### src/rtl/sr_cmd_gen_pkg.sv
// Shared types and widths for the SR flop command generator.
package sr_cmd_pkg;

    localparam int SR_CMD_CNT_W = 8;

    typedef enum logic [1:0] {
        IDLE,
        PULSE,
        GAP
    } sr_cmd_state_t;

endpackage

### src/rtl/sr_cmd_gen_if.sv
// Request handshake carrying the target q level into the command generator.
interface sr_cmd_gen_if;
    logic req_valid;
    logic req_data;
    logic req_ready;

    modport master (output req_valid, output req_data, input req_ready);
    modport slave  (input req_valid, input req_data, output req_ready);
endinterface

### src/rtl/sr_cmd_gen_timer.sv
// Loadable down-counter shared by the pulse-width and idle-gap phases.
module sr_pulse_timer
    import sr_cmd_pkg::*;
(
    input  logic                    clk,
    input  logic                    clear,
    input  logic                    load,
    input  logic [SR_CMD_CNT_W-1:0] load_val,
    output logic                    zero
);

    logic [SR_CMD_CNT_W-1:0] cnt;

    always_ff @(posedge clk or posedge clear) begin
        if (clear) begin
            cnt <= '0;
        end else if (load) begin
            cnt <= load_val;
        end else if (cnt != '0) begin
            cnt <= cnt - 1'b1;
        end
    end

    assign zero = (cnt == '0);

endmodule

### src/rtl/sr_cmd_gen.sv
// Converts target-level requests into single width-controlled S or R pulses,
// with a guaranteed idle gap and a q feedback check after each pulse.
module sr_cmd_gen
    import sr_cmd_pkg::*;
#(
    parameter int PULSE_W = 2,
    parameter int GAP_W   = 1
) (
    input  logic                    clk,
    input  logic                    clear,
    sr_cmd_gen_if.slave             req,
    input  logic                    q_fb,
    input  logic                    err_clr,
    output logic                    s,
    output logic                    r,
    output logic                    q_track,
    output logic                    err,
    output logic [SR_CMD_CNT_W-1:0] pulse_cnt
);

    localparam logic [SR_CMD_CNT_W-1:0] PULSE_LD = SR_CMD_CNT_W'(PULSE_W - 1);
    localparam logic [SR_CMD_CNT_W-1:0] GAP_LD   = SR_CMD_CNT_W'(GAP_W - 1);

    sr_cmd_state_t           state;
    logic                    target;
    logic                    accept;
    logic                    fire;
    logic                    tmr_load;
    logic [SR_CMD_CNT_W-1:0] tmr_val;
    logic                    tmr_zero;
    logic                    gap_end;

    assign req.req_ready = (state == IDLE);
    assign accept        = req.req_valid && (state == IDLE);
    // A request matching the tracked level is consumed without a pulse.
    assign fire          = accept && (req.req_data != q_track);
    assign tmr_load      = fire || ((state == PULSE) && tmr_zero);
    assign tmr_val       = (state == IDLE) ? PULSE_LD : GAP_LD;
    assign gap_end       = (state == GAP) && tmr_zero;

    sr_pulse_timer u_timer (
        .clk      (clk),
        .clear    (clear),
        .load     (tmr_load),
        .load_val (tmr_val),
        .zero     (tmr_zero)
    );

    always_ff @(posedge clk or posedge clear) begin
        if (clear) begin
            state     <= IDLE;
            s         <= 1'b0;
            r         <= 1'b0;
            target    <= 1'b0;
            q_track   <= 1'b0;
            err       <= 1'b0;
            pulse_cnt <= '0;
        end else begin
            case (state)
                IDLE: begin
                    if (fire) begin
                        state  <= PULSE;
                        s      <= req.req_data;
                        r      <= !req.req_data;
                        target <= req.req_data;
                    end
                end
                PULSE: begin
                    if (tmr_zero) begin
                        state     <= GAP;
                        s         <= 1'b0;
                        r         <= 1'b0;
                        q_track   <= target;
                        pulse_cnt <= pulse_cnt + 1'b1;
                    end
                end
                GAP: begin
                    if (tmr_zero) begin
                        state <= IDLE;
                    end
                end
                default: begin
                    state <= IDLE;
                    s     <= 1'b0;
                    r     <= 1'b0;
                end
            endcase

            // A fresh mismatch outranks a simultaneous clear request.
            if (gap_end && (q_fb != q_track)) begin
                err <= 1'b1;
            end else if (err_clr) begin
                err <= 1'b0;
            end
        end
    end

endmodule

### src/flat_wrapper.sv
// flat-port wrapper written by rule: the top's interface ports become plain ports
module sr_cmd_gen_flat import sr_cmd_pkg::*;
#(
    parameter int PULSE_W = 2,
    parameter int GAP_W   = 1
)
  (clk, clear, q_fb, err_clr, s, r, q_track, err, pulse_cnt, req_req_valid, req_req_data, req_req_ready);
  sr_cmd_gen_if req_i ();
  input  logic clk;
  input  logic clear;
  input  logic q_fb;
  input  logic err_clr;
  output logic s;
  output logic r;
  output logic q_track;
  output logic err;
  output logic [SR_CMD_CNT_W-1:0] pulse_cnt;
  input wire logic [$bits(req_i.req_valid)-1:0] req_req_valid;
  input wire logic [$bits(req_i.req_data)-1:0] req_req_data;
  output wire logic [$bits(req_i.req_ready)-1:0] req_req_ready;
  assign req_i.req_valid = req_req_valid;
  assign req_i.req_data = req_req_data;
  assign req_req_ready = req_i.req_ready;
  sr_cmd_gen #(.PULSE_W(PULSE_W), .GAP_W(GAP_W)) u_core (.clk(clk), .clear(clear), .req(req_i), .q_fb(q_fb), .err_clr(err_clr), .s(s), .r(r), .q_track(q_track), .err(err), .pulse_cnt(pulse_cnt));
endmodule
### config.mk
export PLATFORM = ihp-sg13g2
export DESIGN_NAME = sr_cmd_gen_flat
export DESIGN_NICKNAME = d
export VERILOG_FILES = /design/src/rtl/sr_cmd_gen_pkg.sv /design/src/rtl/sr_cmd_gen_if.sv /design/src/rtl/sr_cmd_gen_timer.sv /design/src/rtl/sr_cmd_gen.sv /design/src/flat_wrapper.sv
export SDC_FILE = /design/constraint.sdc
export NUM_CORES = 1
export LEC_CHECK = 0
export BUFFER_PORTS_ARGS = -buffer_cell sg13g2_buf_4
export CAP_MARGIN = 25
export CORE_AREA = 20 20 83 86
export CTS_BUF_LIST = sg13g2_buf_4 sg13g2_buf_8 sg13g2_buf_16
export DETAILED_ROUTE_END_ITERATION = 8
export DIE_AREA = 0 0 103 106
export GPL_TIMING_DRIVEN = 1
export PLACE_DENSITY = 0.75
export SETUP_SLACK_MARGIN = 0.15
export SYNTH_ARGS = -nofsm -noshare
export SYNTH_HDL_FRONTEND = slang
export SYNTH_SLANG_ARGS = --single-unit
### constraint.sdc
create_clock -name clk -period 3.3 [get_ports clk]
set_input_delay 0.495 -clock clk [delete_from_list [all_inputs] [get_ports clk]]
set_output_delay 0.495 -clock clk [all_outputs]
set_load 0.02 [all_outputs]
### ihp-sg13g2_excerpts/config.mk
# Some lines of ihp-sg13g2/config.mk
# The design's config.mk overrides what is set with ?=.
export DONT_USE_CELLS += \
sg13g2_lgcp_1 \
sg13g2_sighold \
sg13g2_slgcp_1 \
sg13g2_dfrbp_2
export MIN_ROUTING_LAYER    ?= Metal2
export MAX_ROUTING_LAYER    ?= Metal5
### ihp-sg13g2_excerpts/tech.lef
# Some lines of ihp-sg13g2/lef/sg13g2_tech.lef
LAYER Metal2
  TYPE ROUTING ;
  DIRECTION VERTICAL ;
  PITCH 0.48 ;
  WIDTH 0.20 ;
END Metal2
LAYER Metal3
  TYPE ROUTING ;
  DIRECTION HORIZONTAL ;
  PITCH 0.42 ;
  WIDTH 0.20 ;
END Metal3
LAYER Metal4
  TYPE ROUTING ;
  DIRECTION VERTICAL ;
  PITCH 0.48 ;
  WIDTH 0.20 ;
END Metal4
LAYER Metal5
  TYPE ROUTING ;
  DIRECTION HORIZONTAL ;
  PITCH 0.42 ;
  WIDTH 0.20 ;
END Metal5
# Some lines of ihp-sg13g2/lef/sg13g2_stdcell.lef
SITE CoreSite
  CLASS CORE ;
  SIZE 0.48 BY 3.78 ;
END CoreSite
### ihp-sg13g2_excerpts/setRC.tcl
# Some lines of ihp-sg13g2/setRC.tcl
# Resistance in kohm and capacitance in pF, per um of wire. Final timing uses extracted values instead.
set_layer_rc -layer Metal2 -resistance 2.53519E-03 -capacitance 1.69121E-04
set_layer_rc -layer Metal3 -resistance 1.54329E-03 -capacitance 1.82832E-04
set_layer_rc -layer Metal4 -resistance 6.31424E-04 -capacitance 1.66454E-04
set_layer_rc -layer Metal5 -resistance 6.84051E-04 -capacitance 8.57431E-05
set_wire_rc -signal -resistance 2.07259E-03 -capacitance 1.73072E-04
set_wire_rc -clock -resistance 2.48603E-03 -capacitance 1.44812E-04
### ihp-sg13g2_excerpts/cells.lib
/* Excerpt of the cell library that the flow read, with its values unchanged. It holds, for a
   selection of cell families, the type with the most total area after synthesis of run 1. Some
   cells of the worst setup path after synthesis of run 1 are included. Some of that path's arcs
   have their delay table, in full. Further tables are examples, with their first few index points
   only. Other cells, attributes and tables are omitted. */
/* ihp-sg13g2/lib/sg13g2_stdcell_typ_1p20V_25C.lib */
library (sg13g2_stdcell_typ_1p20V_25C) {
  delay_model : table_lookup;
  capacitive_load_unit (1,pf);
  leakage_power_unit : "1pW";
  time_unit : "1ns";
  voltage_unit : "1V";
  input_threshold_pct_fall : 50;
  input_threshold_pct_rise : 50;
  nom_temperature : 25;
  nom_voltage : 1.2;
  output_threshold_pct_fall : 50;
  output_threshold_pct_rise : 50;
  slew_lower_threshold_pct_fall : 20;
  slew_lower_threshold_pct_rise : 20;
  slew_upper_threshold_pct_fall : 80;
  slew_upper_threshold_pct_rise : 80;
  operating_conditions (sg13g2_stdcell_typ_1p20V_25C) {
    process : 1;
    temperature : 25;
    voltage : 1.2;
  }
  power_lut_template (POWER_7x7ds1) {
    variable_1 : input_transition_time;
    variable_2 : total_output_net_capacitance;
  }
  lu_table_template (TIMING_DELAY_7x7ds1) {
    variable_1 : input_net_transition;
    variable_2 : total_output_net_capacitance;
  }
  power_lut_template (passive_POWER_7x1ds1) {
    variable_1 : input_transition_time;
  }
  cell (sg13g2_dfrbpq_1) {
    area : 48.9888;
    cell_leakage_power : 510.516;
    pin (Q) {
      direction : "output";
      function : "IQ";
      max_capacitance : 0.3;
    }
    pin (CLK) {
      direction : "input";
      capacitance : 0.00276968;
      rise_capacitance : 0.00296935;
      fall_capacitance : 0.00253673;
      internal_power () {
        rise_power (passive_POWER_7x1ds1) {
          index_1 ("0.0186, 0.0966");
          values ( \
            "0.0110468, 0.0106605" \
          );
        }
      }
    }
    pin (D) {
      direction : "input";
      capacitance : 0.00141962;
      rise_capacitance : 0.00140953;
      fall_capacitance : 0.00142972;
    }
    pin (RESET_B) {
      direction : "input";
      capacitance : 0.00508666;
      rise_capacitance : 0.00509659;
      fall_capacitance : 0.00507838;
    }
    ff (IQ,IQN) {
      clear : "RESET_B'";
      clocked_on : "CLK";
      next_state : "D";
    }
  }
  cell (sg13g2_nand2_1) {
    area : 7.2576;
    cell_leakage_power : 81.2456;
    pin (Y) {
      direction : "output";
      function : "!(A*B)";
      max_capacitance : 0.3;
    }
    pin (A) {
      direction : "input";
      capacitance : 0.00288593;
      rise_capacitance : 0.00292764;
      fall_capacitance : 0.00284422;
    }
    pin (B) {
      direction : "input";
      capacitance : 0.00297812;
      rise_capacitance : 0.00309603;
      fall_capacitance : 0.0028602;
    }
  }
  cell (sg13g2_nand2b_1) {
    area : 9.072;
    pin (Y) {
      direction : "output";
      function : "!(!A_N*B)";
      max_capacitance : 0.3;
      timing () {
        related_pin : "B";
        timing_sense : negative_unate;
        timing_type : combinational;
        cell_fall (TIMING_DELAY_7x7ds1) {
          index_1 ("0.0186, 0.0966, 0.174, 0.3294, 0.6408, 1.263, 2.5074");
          index_2 ("0.001, 0.0234, 0.039, 0.0648, 0.108, 0.18, 0.3");
          values ( \
            "0.0378554, 0.132506, 0.196462, 0.302053, 0.478916, 0.773413, 1.26427", \
            "0.0611691, 0.167966, 0.232847, 0.338875, 0.515902, 0.81089, 1.30158", \
            "0.0754259, 0.198831, 0.266945, 0.37446, 0.551809, 0.846785, 1.33795", \
            "0.0940075, 0.24977, 0.326231, 0.441276, 0.622631, 0.918241, 1.40941", \
            "0.118875, 0.329258, 0.423382, 0.556032, 0.754215, 1.0608, 1.55492", \
            "0.15409, 0.447406, 0.570418, 0.737968, 0.97323, 1.31611, 1.83709", \
            "0.205912, 0.609021, 0.783527, 1.00924, 1.31097, 1.72908, 2.32408" \
          );
        }
      }
    }
    pin (A_N) {
      direction : "input";
      capacitance : 0.00224218;
      rise_capacitance : 0.0022721;
      fall_capacitance : 0.00221226;
    }
    pin (B) {
      direction : "input";
      capacitance : 0.00302537;
      rise_capacitance : 0.00314371;
      fall_capacitance : 0.00290704;
    }
  }
  cell (sg13g2_o21ai_1) {
    area : 9.072;
    cell_leakage_power : 126.64;
    pin (Y) {
      direction : "output";
      function : "!((A1+A2)*B1)";
      max_capacitance : 0.3;
    }
    pin (A1) {
      direction : "input";
      capacitance : 0.00337155;
      rise_capacitance : 0.00346418;
      fall_capacitance : 0.00327892;
    }
    pin (A2) {
      direction : "input";
      capacitance : 0.0033406;
      rise_capacitance : 0.00352754;
      fall_capacitance : 0.00315366;
    }
    pin (B1) {
      direction : "input";
      capacitance : 0.00320963;
      rise_capacitance : 0.00329962;
      fall_capacitance : 0.00311964;
    }
  }
  cell (sg13g2_or2_1) {
    area : 9.072;
    pin (X) {
      direction : "output";
      function : "(A+B)";
      max_capacitance : 0.3;
      timing () {
        related_pin : "A";
        timing_sense : positive_unate;
        timing_type : combinational;
        cell_rise (TIMING_DELAY_7x7ds1) {
          index_1 ("0.0186, 0.0966, 0.174, 0.3294, 0.6408, 1.263, 2.5074");
          index_2 ("0.001, 0.0234, 0.039, 0.0648, 0.108, 0.18, 0.3");
          values ( \
            "0.0563667, 0.122341, 0.165774, 0.237463, 0.357008, 0.555979, 0.887581", \
            "0.0935304, 0.160028, 0.203514, 0.275138, 0.394738, 0.594669, 0.925671", \
            "0.117497, 0.184864, 0.228309, 0.299867, 0.419418, 0.618627, 0.95038", \
            "0.152188, 0.221451, 0.264793, 0.336617, 0.45612, 0.655116, 0.987167", \
            "0.198737, 0.275622, 0.318411, 0.389313, 0.508599, 0.707384, 1.03908", \
            "0.261431, 0.350174, 0.393657, 0.464476, 0.583084, 0.781821, 1.1128", \
            "0.339497, 0.449747, 0.495955, 0.566761, 0.686559, 0.884863, 1.21571" \
          );
        }
      }
    }
    pin (A) {
      direction : "input";
      capacitance : 0.00246875;
      rise_capacitance : 0.0024593;
      fall_capacitance : 0.00247819;
    }
    pin (B) {
      direction : "input";
      capacitance : 0.00229712;
      rise_capacitance : 0.00234896;
      fall_capacitance : 0.00224527;
    }
  }
  cell (sg13g2_xnor2_1) {
    area : 14.5152;
    cell_leakage_power : 194.767;
    pin (Y) {
      direction : "output";
      function : "!(A^B)";
      max_capacitance : 0.3;
      internal_power () {
        related_pin : "B";
        rise_power (POWER_7x7ds1) {
          index_1 ("0.0186, 0.0966, 0.174");
          index_2 ("0.001, 0.0234");
          values ( \
            "0.00795466, 0.0079216", \
            "0.00761747, 0.00777512", \
            "0.00762305, 0.00778906" \
          );
        }
      }
    }
    pin (A) {
      direction : "input";
      capacitance : 0.00562179;
      rise_capacitance : 0.00565498;
      fall_capacitance : 0.0055886;
    }
    pin (B) {
      direction : "input";
      capacitance : 0.00508831;
      rise_capacitance : 0.00510961;
      fall_capacitance : 0.00506701;
    }
  }
}
# The excerpt's cells in the synthesized netlist of run 1
[synth_cell_usage] lib_cell="dfrbpq_1" count=23 total_area_um2=1126.7
[synth_cell_usage] lib_cell="xnor2_1" count=8 total_area_um2=116.1
[synth_cell_usage] lib_cell="o21ai_1" count=11 total_area_um2=99.8
[synth_cell_usage] lib_cell="nand2_1" count=11 total_area_um2=79.8
[synth_cell_usage] lib_cell="nand2b_1" count=4 total_area_um2=36.3
[synth_cell_usage] lib_cell="or2_1" count=2 total_area_um2=18.1
[synth_cell_usage] lib_cell="types not in the excerpt (21)" count=51 total_area_um2=524.3
[synth_cell_usage] lib_cell="all cells" count=110 total_area_um2=2001.2

# Worst setup path after synthesis of run 1, arc by arc
# OpenSTA, ideal clock, no wires.
[synth_path_start] path_kind="input-to-reg" port_arrival_ns=0.4950
[synth_path_arcs] lib_cell="nand2b_1" pins="B->Y" edge_in_out="rise->fall" in_slew_ns=0.0000 fanout=5 output_load_pF=0.0177 arc_delay_ns=0.1007 t_out_ns=0.5957
[synth_path_arcs] lib_cell="nor3_2" pins="B->Y" edge_in_out="fall->rise" in_slew_ns=0.1132 fanout=9 output_load_pF=0.0262 arc_delay_ns=0.2086 t_out_ns=0.8043
[synth_path_arcs] lib_cell="or2_1" pins="A->X" edge_in_out="rise->rise" in_slew_ns=0.2013 fanout=1 output_load_pF=0.0014 arc_delay_ns=0.1248 t_out_ns=0.9292
[synth_capture] arrival_time_ns=0.9292 t_required_ns=3.1830 path_slack_ns=2.2539

==> impl_results.md, run 1 <==
- Register area share after synthesis: 56.30%
- TritonCTS clock tree: done
- Metal2 Routed Length: 1754 microns
- Largest net degree at the start of global routing: 9
- Initial antenna violation count: 0
- # IOs: 19
- Pre-antenna DRT Iters: 4
- Worst endpoint data arrival time: 1.36 ns
- Gate Count Post-Synth: 110
- DR vias/cell: 5.986
- Die Y: 106 microns
- P_sw: 0.2356 mW
- Clock-pin slew on the worst setup and hold paths: 0.04 ns
- Number of levels in the clock H-tree: 2
- Most frequent cells in the layout: buf_4, dfrbpq_1, o21ai_1, nand2_1
- Yosys warnings: 1
- # Post-CTS Setup Buffers: 0
- Cts bufs inserted: 5
- Buf/Inv on CP: 1
- Antenna diodes: 0
- Fmax: 775.1 MHz
- Total of max-cap violations: 0
- Period utilization: 39.10%
- Max-fanout violation count: 0
- Hold-fix buffers at CTS: 0
- Final setup fails: 0
- Die area: 0.01092 sq mm
- Area grow syn2layout: 17.59%
- Outcome: complete, no violations
- Placed insts: 132
- P_int: 0.6534 mW
- Worst Path Max Fanout: 8
- Sequential Power Share: 59.3%
- HPWL after detailed placement: 2486 microns
- Metal4 WL: 25 microns
- Slowest library cell on the worst path: dfrbpq_1
- Post_cts resized: 0
- Wire length per cell: 22.54 microns
- Initial Util: 53.03%
- Total track usage: 4.508%
- Largest cells by area after synthesis: dfrbpq_1, xnor2_1, o21ai_1, nand2_1, a21oi_1
- Sink Count: 23
- VDD IR max: 0.001380 V
- Slew @ Worst Pin: 0.2335 ns
- Fin crit period: 1.290 ns
- Final Core Density: 62.36%
- Vias in the first global route: 833
- Crit-path max cell delay: 0.26 ns
- Final WL: 3111 microns
- Multi-input logic area: 812.9 sq um
- Detailed Route Iter0 Violations: 36
- Avg Inst Size Synth: 18.19 sq um
- Comb pwr share: 27.9%
- Data required, critical path: 3.37 ns
- Worst Setup Path Type: register to register
- Clk buf depth: 2
- Pwr/cell area: 377.8 mW/mm^2
- Overall Power: 0.8891 mW
- Clock Power Share: 12.8%
- Die Wd: 103 microns
- Worst setup SP type: register
- Final setup TNS: 0 ns
- Post-synth top area cell: dfrbpq_1
- DP Area: 0.002275 sq mm
- Mapped Nets: 116
- Slew Viols, Final: 0
- Post-Syn Area: 0.002001 sq mm
- Critical path's top delay family: simple AND/OR/NAND/NOR gates
- PortBufs: 18
- Tap Cells: 0
- Crit-path cells: nor2b_1, and4_1, buf_1, nand4_1, xnor2_1
- Design area: 0.002353 sq mm
- Clk_skew: 0.003828 ns
- First-pass GRT wire length: 5378 microns
- Fill cells: 182
- Root Buffer: buf_4
- Synth cell types: 27
- Clk Latency, worst-skew pair: 0.19 ns
- Final Hold Fails: 0
- Hold Path Class: register to register
- Switch share: 26.50%
- Sequential cell area: 0.001127 sq mm
- Routed vias: 826
- Leakage: 105.1 nW
- Routed wl Metal3: 1332 microns
- Critical Path End Type: register
- Synth Register Bits: 23
- Relative slew slack: 90.69%
- Post-synth top area share: 56.30%
- Grt ovf: 0
- Core area: 0.003774 sq mm
- # rows: 16
- RSZ-0062 raised after global routing: false
- Final ANT Viol Nets: 0
- GPL Wtd Cong: 0.5017
- Drc violations: 0
- Fin cells: 138
- Final nets: 145
- Share of layout cells above drive strength 1: 18.84%
## logic make-up (layout without fill, tap and decap cells)
group,count (synthesis),in the layout,share of synthesized area [%]
compound gates,21,21,9.971
xor+xnor,10,10,7.253
buf+inv,8,36,3.083
flops,23,23,56.30
mux,1,1,0.9066
simple gates,47,47,22.48
## flip-flops by register name (all words and copies together), names as in the netlist
register,flops
u_core.pulse_cnt,8
u_core.err,1
u_core.state,2
u_core.u_timer.cnt,8
u_core.target,1
u_core.s,1
u_core.r,1
u_core.q_track,1
## metal layers
metal / vias to the layer above / share of wire (%) / track usage [%]
Metal3: 10 / 43 / 6.452
Metal1: 451 / - / -
Metal2: 365 / 56 / 12.51
Metal4: 0 / 0.80 / 0
Metal5: - / 0 / 0
## per-stage QoR
| step | hold WS (ns) | setup slack (ns) |
|---|---|---|
| 5_1_grt | 0.3108 | 1.846 |
| 4_1_cts | 0.3047 | 2.002 |
| 6_report | 0.3021 | 2.010 |
| 3_5_place_dp | 0.2901 | 2.007 |
| 2_1_floorplan | 0.2737 | 2.208 |
| 3_3_place_gp | 0.2724 | 2.061 |
## final cells by class
| class | instances | area share (%) |
|---|---|---|
| Multi-Input combinational cell | 79 | 34.54 |
| Clock inverter | 1 | 0.2313 |
| Inverter | 7 | 1.619 |
| Sequential cell | 23 | 47.88 |
| Clock buffer | 5 | 3.084 |
| Timing Repair Buffer | 23 | 12.64 |
## Yosys cell counts
library cell / n
inv_1: 7
o21ai_1: 11
nor3_2: 1
nand2b_1: 4
mux2_1: 1
xor2_1: 2
and3_1: 1
a21oi_1: 7
xnor2_1: 8
nor2b_1: 2
and4_1: 2
nand2_1: 11
and2_1: 1
a21o_1: 2
or3_1: 1
nand3b_1: 1
nand4_1: 1
or4_1: 1
dfrbpq_1: 23
nor2_1: 7
nor3_1: 5
nor4_2: 1
a22oi_1: 1
nand3_1: 5
or2_1: 2
or4_2: 1
buf_8: 1
## power by group through the flow
stage	combinational, mW	clock (mW)	sequential, mW
4_1_cts	0.252	0.117	0.528
5_1_grt	0.274	0.127	0.535
3_3_place_gp	0.243	0	0.529
6_report	0.248	0.114	0.527
2_1_floorplan	0.135	0	0.545
3_5_place_dp	0.250	0	0.533
## final timing paths
kind	startpoint	end	slack, ns	cells after the start
min in group asynchronous	clear	u_core.pulse_cnt[5]	0.61	2
max	u_core.state[0]	u_core.pulse_cnt[5]	2.01	5
min	u_core.pulse_cnt[7]	u_core.pulse_cnt[7]	0.30	1
min reg2reg	u_core.pulse_cnt[7]	u_core.pulse_cnt[7]	0.30	1
max in group asynchronous	clear	u_core.u_timer.cnt[2]	2.26	4
max reg2reg	u_core.state[0]	u_core.pulse_cnt[5]	2.01	5
Note: power is estimated with default switching activity, not from simulation.
==> run 2, diff against run 1 <==
clock period = 1.24 ns   (was 3.3 ns; I/O delays follow)
==> run 2 against run 1 <==
Sequential share of layout area shrank 0.97 points. Global-route usage grew 0.20 points. Critical path depth is the same. Power grew to 2.7 times the previous value. First-iteration DRC count grew 72%. Count of clock-buffer cells in the layout is the same. Fmax grew 25%. Register-to-register slack lost 1.8 ns. Utilization grew 1.4 points. Sequential cell count is the same. Clock skew grew 0.0011 ns. Cell count grew 3.6%.
==> impl_results.md, run 2 (synthesis results as in run 1) <==
- Clk buf depth: 2
- PortBufs: 18
- First-pass GRT wire length: 5644 microns
- Drc violations: 0
- Routed vias: 859
- # rows: 16
- # IOs: 19
- Die Y: 106 microns
- Placed insts: 135
- Outcome: complete, no violations
- Setup ws final: 0.2037 ns
- Final Hold Fails: 0
- Fin cells: 143
- Clock-pin slew on the worst setup and hold paths: 0.04 ns
- Worst setup SP type: register
- Grt ovf: 0
- Max-fanout violation count: 0
- Leakage: 102.2 nW
- Number of levels in the clock H-tree: 2
- Data required, critical path: 1.30 ns
- TritonCTS clock tree: done
- RSZ-0062 raised after global routing: true
- GPL Wtd Cong: 0.5105
- Hold-fix buffers at CTS: 0
- Total track usage: 4.711%
- Worst endpoint data arrival time: 1.10 ns
- Initial Util: 53.03%
- Share of layout cells above drive strength 1: 20.98%
- Comb pwr share: 29.6%
- Fill cells: 184
- P_int: 1.768 mW
- Root Buffer: buf_4
- Antenna diodes: 0
- Critical Path End Type: register
- Sink Count: 23
- Overall Power: 2.414 mW
- Period utilization: 83.57%
- Final setup fails: 0
- Crit-path cells: nor2_1, and4_1, buf_4, nand3_1, xnor2_1
- P_sw: 0.6465 mW
- Core area: 0.003774 sq mm
- VDD IR max: 0.007142 V
- Detailed Route Iter0 Violations: 62
- Total of max-cap violations: 0
- Final setup TNS: 0 ns
- Multi-input logic area: 820.1 sq um
- Relative slew slack: 91.37%
- Tap Cells: 0
- HPWL after detailed placement: 2544 microns
- Slowest library cell on the worst path: dfrbpq_1
- Final Core Density: 63.75%
- Clk Latency, worst-skew pair: 0.19 ns
- Largest net degree at the start of global routing: 9
- Area grow syn2layout: 20.22%
- Fmax: 965.0 MHz
- Sequential cell area: 0.001129 sq mm
- Final ANT Viol Nets: 0
- Die Wd: 103 microns
- Slew Viols, Final: 0
- Pwr/cell area: 1003 mW/mm^2
- Commonest non-fill, non-tap cell in the layout: buf_4
- Switch share: 26.78%
- Final WL: 3316 microns
- Worst Path Max Fanout: 8
- Wire length per cell: 23.19 microns
- Pre-antenna DRT Iters: 4
- Slew @ Worst Pin: 0.2164 ns
- Hold Path Class: input port to register
- Clock Power Share: 12.7%
- Cts bufs inserted: 5
- Crit-path max cell delay: 0.21 ns
- Initial antenna violation count: 0
- Most frequent cells in the layout: buf_4, dfrbpq_1, o21ai_1, nand2_1, buf_1
- Dpl ws: 0.1068 ns
- Fin crit period: 1.036 ns
- Largest regs: u_core.pulse_cnt x8, u_core.u_timer.cnt x8, u_core.state x2
- Vias in the first global route: 886
- Clk_skew: 0.004897 ns
- Die area: 0.01092 sq mm
- Final nets: 150
- Worst Setup Path Type: register to register
- Sequential Power Share: 57.7%
- DR vias/cell: 6.007
run 2: cell types whose count changed in the layout (fill, tap and decap cells not counted):
cell | before | now
buf_1 | 5 | 9
buf_4 | 23 | 24
dfrbpq_1 | 23 | 22
dfrbpq_2 | 0 | 1
nor2_1 | 7 | 6
nor2_2 | 0 | 1
nor2b_1 | 2 | 1
nor2b_2 | 0 | 1
run 2: per-stage QoR:
stage / hold slack (ns) / area, sq um
after global placement: 0.2786 / 2297
final: 0.1875 / 2406
after global routing: 0.1942 / 2406
after detailed placement: 0.2758 / 2297
after floorplan: 0.2737 / 2001
after CTS: 0.1847 / 2377
run 2: critical path: cells and delay by family (launching register included):
kind | cells | cell delay [ns]
flip-flops | 1 | 0.21
buffers and inverters | 1 | 0.12
AND/OR/NAND/NOR | 3 | 0.44
XOR/XNOR | 1 | 0.13
run 2: power by group through the flow:
stage          Combinational [mW]  Clock, mW  Sequential, mW
2_1_floorplan               0.359          0            1.45
3_3_place_gp                0.679          0            1.39
3_5_place_dp                0.698          0            1.40
4_1_cts                     0.710      0.318            1.39
5_1_grt                     0.794      0.346            1.41
6_report                    0.714      0.308            1.39
run 2: cell type report:
class	instances	share of cell area, %
Clock buffer	5	3.017
Timing Repair Buffer	28	14.18
Clock inverter	1	0.2262
Inverter	7	1.584
Sequential cell	23	46.91
Multi-Input combinational cell	79	34.09
run 2: worst paths after layout:
check                                 startpoint                   to  slack (ns)  cells after the start
setup / recovery           u_core.u_timer.cnt[1]  u_core.pulse_cnt[2]        0.20                      5
hold / removal                      req_req_data        u_core.target        0.19                      3
setup reg to reg           u_core.u_timer.cnt[1]  u_core.pulse_cnt[2]        0.20                      5
hold reg to reg              u_core.pulse_cnt[7]  u_core.pulse_cnt[7]        0.29                      1
max in group asynchronous                  clear             u_core.r        0.72                      3
min in group asynchronous                  clear  u_core.pulse_cnt[3]        0.24                      2
run 2: timing repair:
| action | in CTS | in global routing |
|---|---|---|
| pin swaps | 0 | 1 |
| endpoints found under the setup margin | 4 | 6 |
| setup buffers | 0 | 2 |
| gates resized for setup | 1 | 4 |
| cloned | 0 | 0 |
run 2: routing by layer:
metal | wire, microns | GRT usage (%) | up-vias
Metal1 | - | - | 462
Metal3 | 1363 | 7.077 | 5
Metal5 | 0 | 0 | -
Metal2 | 1933 | 12.60 | 392
Metal4 | 19 | 0 | 0
==> run 3, diff against run 2 <==
CORE_AREA = unset   (was 20 20 83 86)
CORE_MARGIN = 20   (was unset)
CORE_UTILIZATION = 50   (was unset)
DIE_AREA = unset   (was 0 0 103 106)
PLACE_DENSITY = 0.77   (was 0.75)
clock period = 0.9 ns   (was 1.24 ns; I/O delays follow)
==> run 3 against run 2 <==
Hold slack worse by 0.051 ns. The flow now finishes with violations (setup timing). Largest power group unchanged. Sequential share of layout area is 6.2 points lower. Register-to-register slack worse by 0.28 ns. Critical path depth is the same.
==> impl_results.md, run 3 (synthesis results as in run 1) <==
- Wire length per cell: 21.10 microns
- Slew Viols, Final: 0
- Worst Path Max Fanout: 5
- Total of max-cap violations: 0
- Routed vias: 970
- GPL Wtd Cong: 0.4986
- Worst Setup Path Type: register to register
- Critical path's top delay family: simple AND/OR/NAND/NOR gates
- DP Area: 0.002469 sq mm
- Setup ws final: -0.08029 ns
- Buf/Inv on CP: 1
- Data required, critical path: 0.98 ns
- Fill cells: 162
- HPWL after detailed placement: 2733 microns
- Sink Count: 23
- Reg2Reg Capture Point: u_core.pulse_cnt[2]
- Sequential cell area: 0.001136 sq mm
- Largest net degree at the start of global routing: 9
- Drc violations: 0
- Worst endpoint data arrival time: 1.06 ns
- Design area: 0.002792 sq mm
- Antenna diodes: 0
- Tap Cells: 0
- Area grow syn2layout: 39.53%
- Clk Latency, worst-skew pair: 0.19 ns
- DR vias/cell: 5.543
- Die Y: 103.3 microns
- Critical Path End Type: register
- Grt ovf: 0
- Failing checks: setup timing
- Setup crit start: u_core.u_timer.cnt[3]
- WHS Path Cells: 3
- Detailed Route Iter0 Violations: 80
- Final ANT Viol Nets: 0
- Crit-path max cell delay: 0.21 ns
- First-pass GRT wire length: 5932 microns
- Fmax: 1020 MHz
- Total track usage: 5.010%
- Launch point of the worst reg-to-reg path: u_core.u_timer.cnt[3]
- Commonest non-fill, non-tap cell in the layout: buf_4
- # IOs: 19
- Fin crit period: 0.9803 ns
- Final WL: 3692 microns
- Clk_skew: 0.005766 ns
- Most frequent cells in the layout: buf_4, buf_1, dfrbpq_1
- Fin cells: 175
- Hold Path Class: input port to register
- Root Buffer: buf_4
- Die Wd: 103.3 microns
- Worst hold endpoint: u_core.target
- Worst setup SP type: register
- Fin Hold WS: 0.1363 ns
- Outcome: complete, but fails checks
- Core area: 0.003803 sq mm
- Final Core Density: 73.43%
- Share of layout cells above drive strength 1: 37.14%
- Largest regs: u_core.pulse_cnt x8, u_core.u_timer.cnt x8, u_core.state x2
- RSZ-0062 raised after global routing: true
- Cts bufs inserted: 5
- Final nets: 180
- Multi-input logic area: 874.5 sq um
- Leakage: 87.59 nW
- Min-delay src: req_req_data
- Die area: 0.01066 sq mm
- Clk buf depth: 2
- Final Hold Fails: 0
- Max-fanout violation count: 0
- Final setup fails: 18
- Pwr/cell area: 1333 mW/mm^2
- Crit-path cells: nor4_2, and4_2, buf_2, nand3_1, xnor2_1
- Slowest library cell on the worst path: and4_2
- # rows: 16
- Pre-antenna DRT Iters: 4
- Number of levels in the clock H-tree: 2
- Placed insts: 156
- Relative slew slack: 93.96%
- PortBufs: 18
- Initial antenna violation count: 0
- Worst Reg2Reg Path Length in Cells: 5
- Vias in the first global route: 943
- Slew @ Worst Pin: 0.1514 ns
- TritonCTS clock tree: done
- R2R Setup Slk: -0.08 ns
- Period utilization: 108.9%
- VDD IR max: 0.01612 V
- Overall Power: 3.722 mW
- Initial Util: 52.62%
- Clock-pin slew on the worst setup and hold paths: 0.05 ns
run 3: cell types whose count changed in the layout (fill, tap and decap cells not counted), sizes merged:
cell,change
inv,+2
buf,+30
run 3: worst max-delay path by stage:
stage / to / slack [ns] / cells past startpoint
finish: u_core.pulse_cnt[2] / -0.08 / 5
global route: u_core.pulse_cnt[5] / -0.17 / 5
CTS: u_core.pulse_cnt[2] / -0.09 / 5
detailed placement: u_core.pulse_cnt[2] / -0.08 / 5
global placement: u_core.pulse_cnt[2] / -0.02 / 5
floorplan: u_core.pulse_cnt[5] / -0.09 / 5
run 3: area by class of cell:
| type | instances | share of cell area [%] |
|---|---|---|
| multi-input cells | 79 | 31.32 |
| repair buffers | 58 | 23.46 |
| inverters | 7 | 1.365 |
| flip-flops and latches | 23 | 40.68 |
| clock inverters | 3 | 0.5848 |
| clock buffers | 5 | 2.599 |
run 3: power breakdown:
part,total [mW],internal (mW),switching [mW]
clock,0.441,0.215,0.225
sequential,1.92,1.75,0.165
combinational,1.37,0.773,0.592
total,3.72,2.74,0.983
run 3: timing repair:
action | CTS | global route
hold buffers | 0 | 0
setup endpoints to repair | 25 | 26
pin swaps | 5 | 7
resized for setup | 20 | 14
setup buffers | 8 | 3
run 3: worst min-delay path, cell delays in order:
cell and delay, ns:
buf_4 0.07, o21ai_1 0.04, o21ai_1 0.04
run 3: per-stage QoR:
step | setup TNS [ns] | setup slack [ns]
3_3_place_gp | -0.05065 | -0.01974
6_report | -0.8813 | -0.08029
2_1_floorplan | -0.2448 | -0.08854
5_1_grt | -2.198 | -0.1653
3_5_place_dp | -0.3378 | -0.08348
4_1_cts | -0.7381 | -0.08585
run 3: per-layer routing:
metal | part of all wire (%) | track usage, % | up-vias | routed length (microns)
Metal1 | - | - | 526 | -
Metal2 | 62 | 14.67 | 435 | 2272
Metal3 | 38 | 6.515 | 9 | 1391
Metal4 | 0.73 | 0 | 0 | 27
Metal5 | 0 | 0 | - | 0
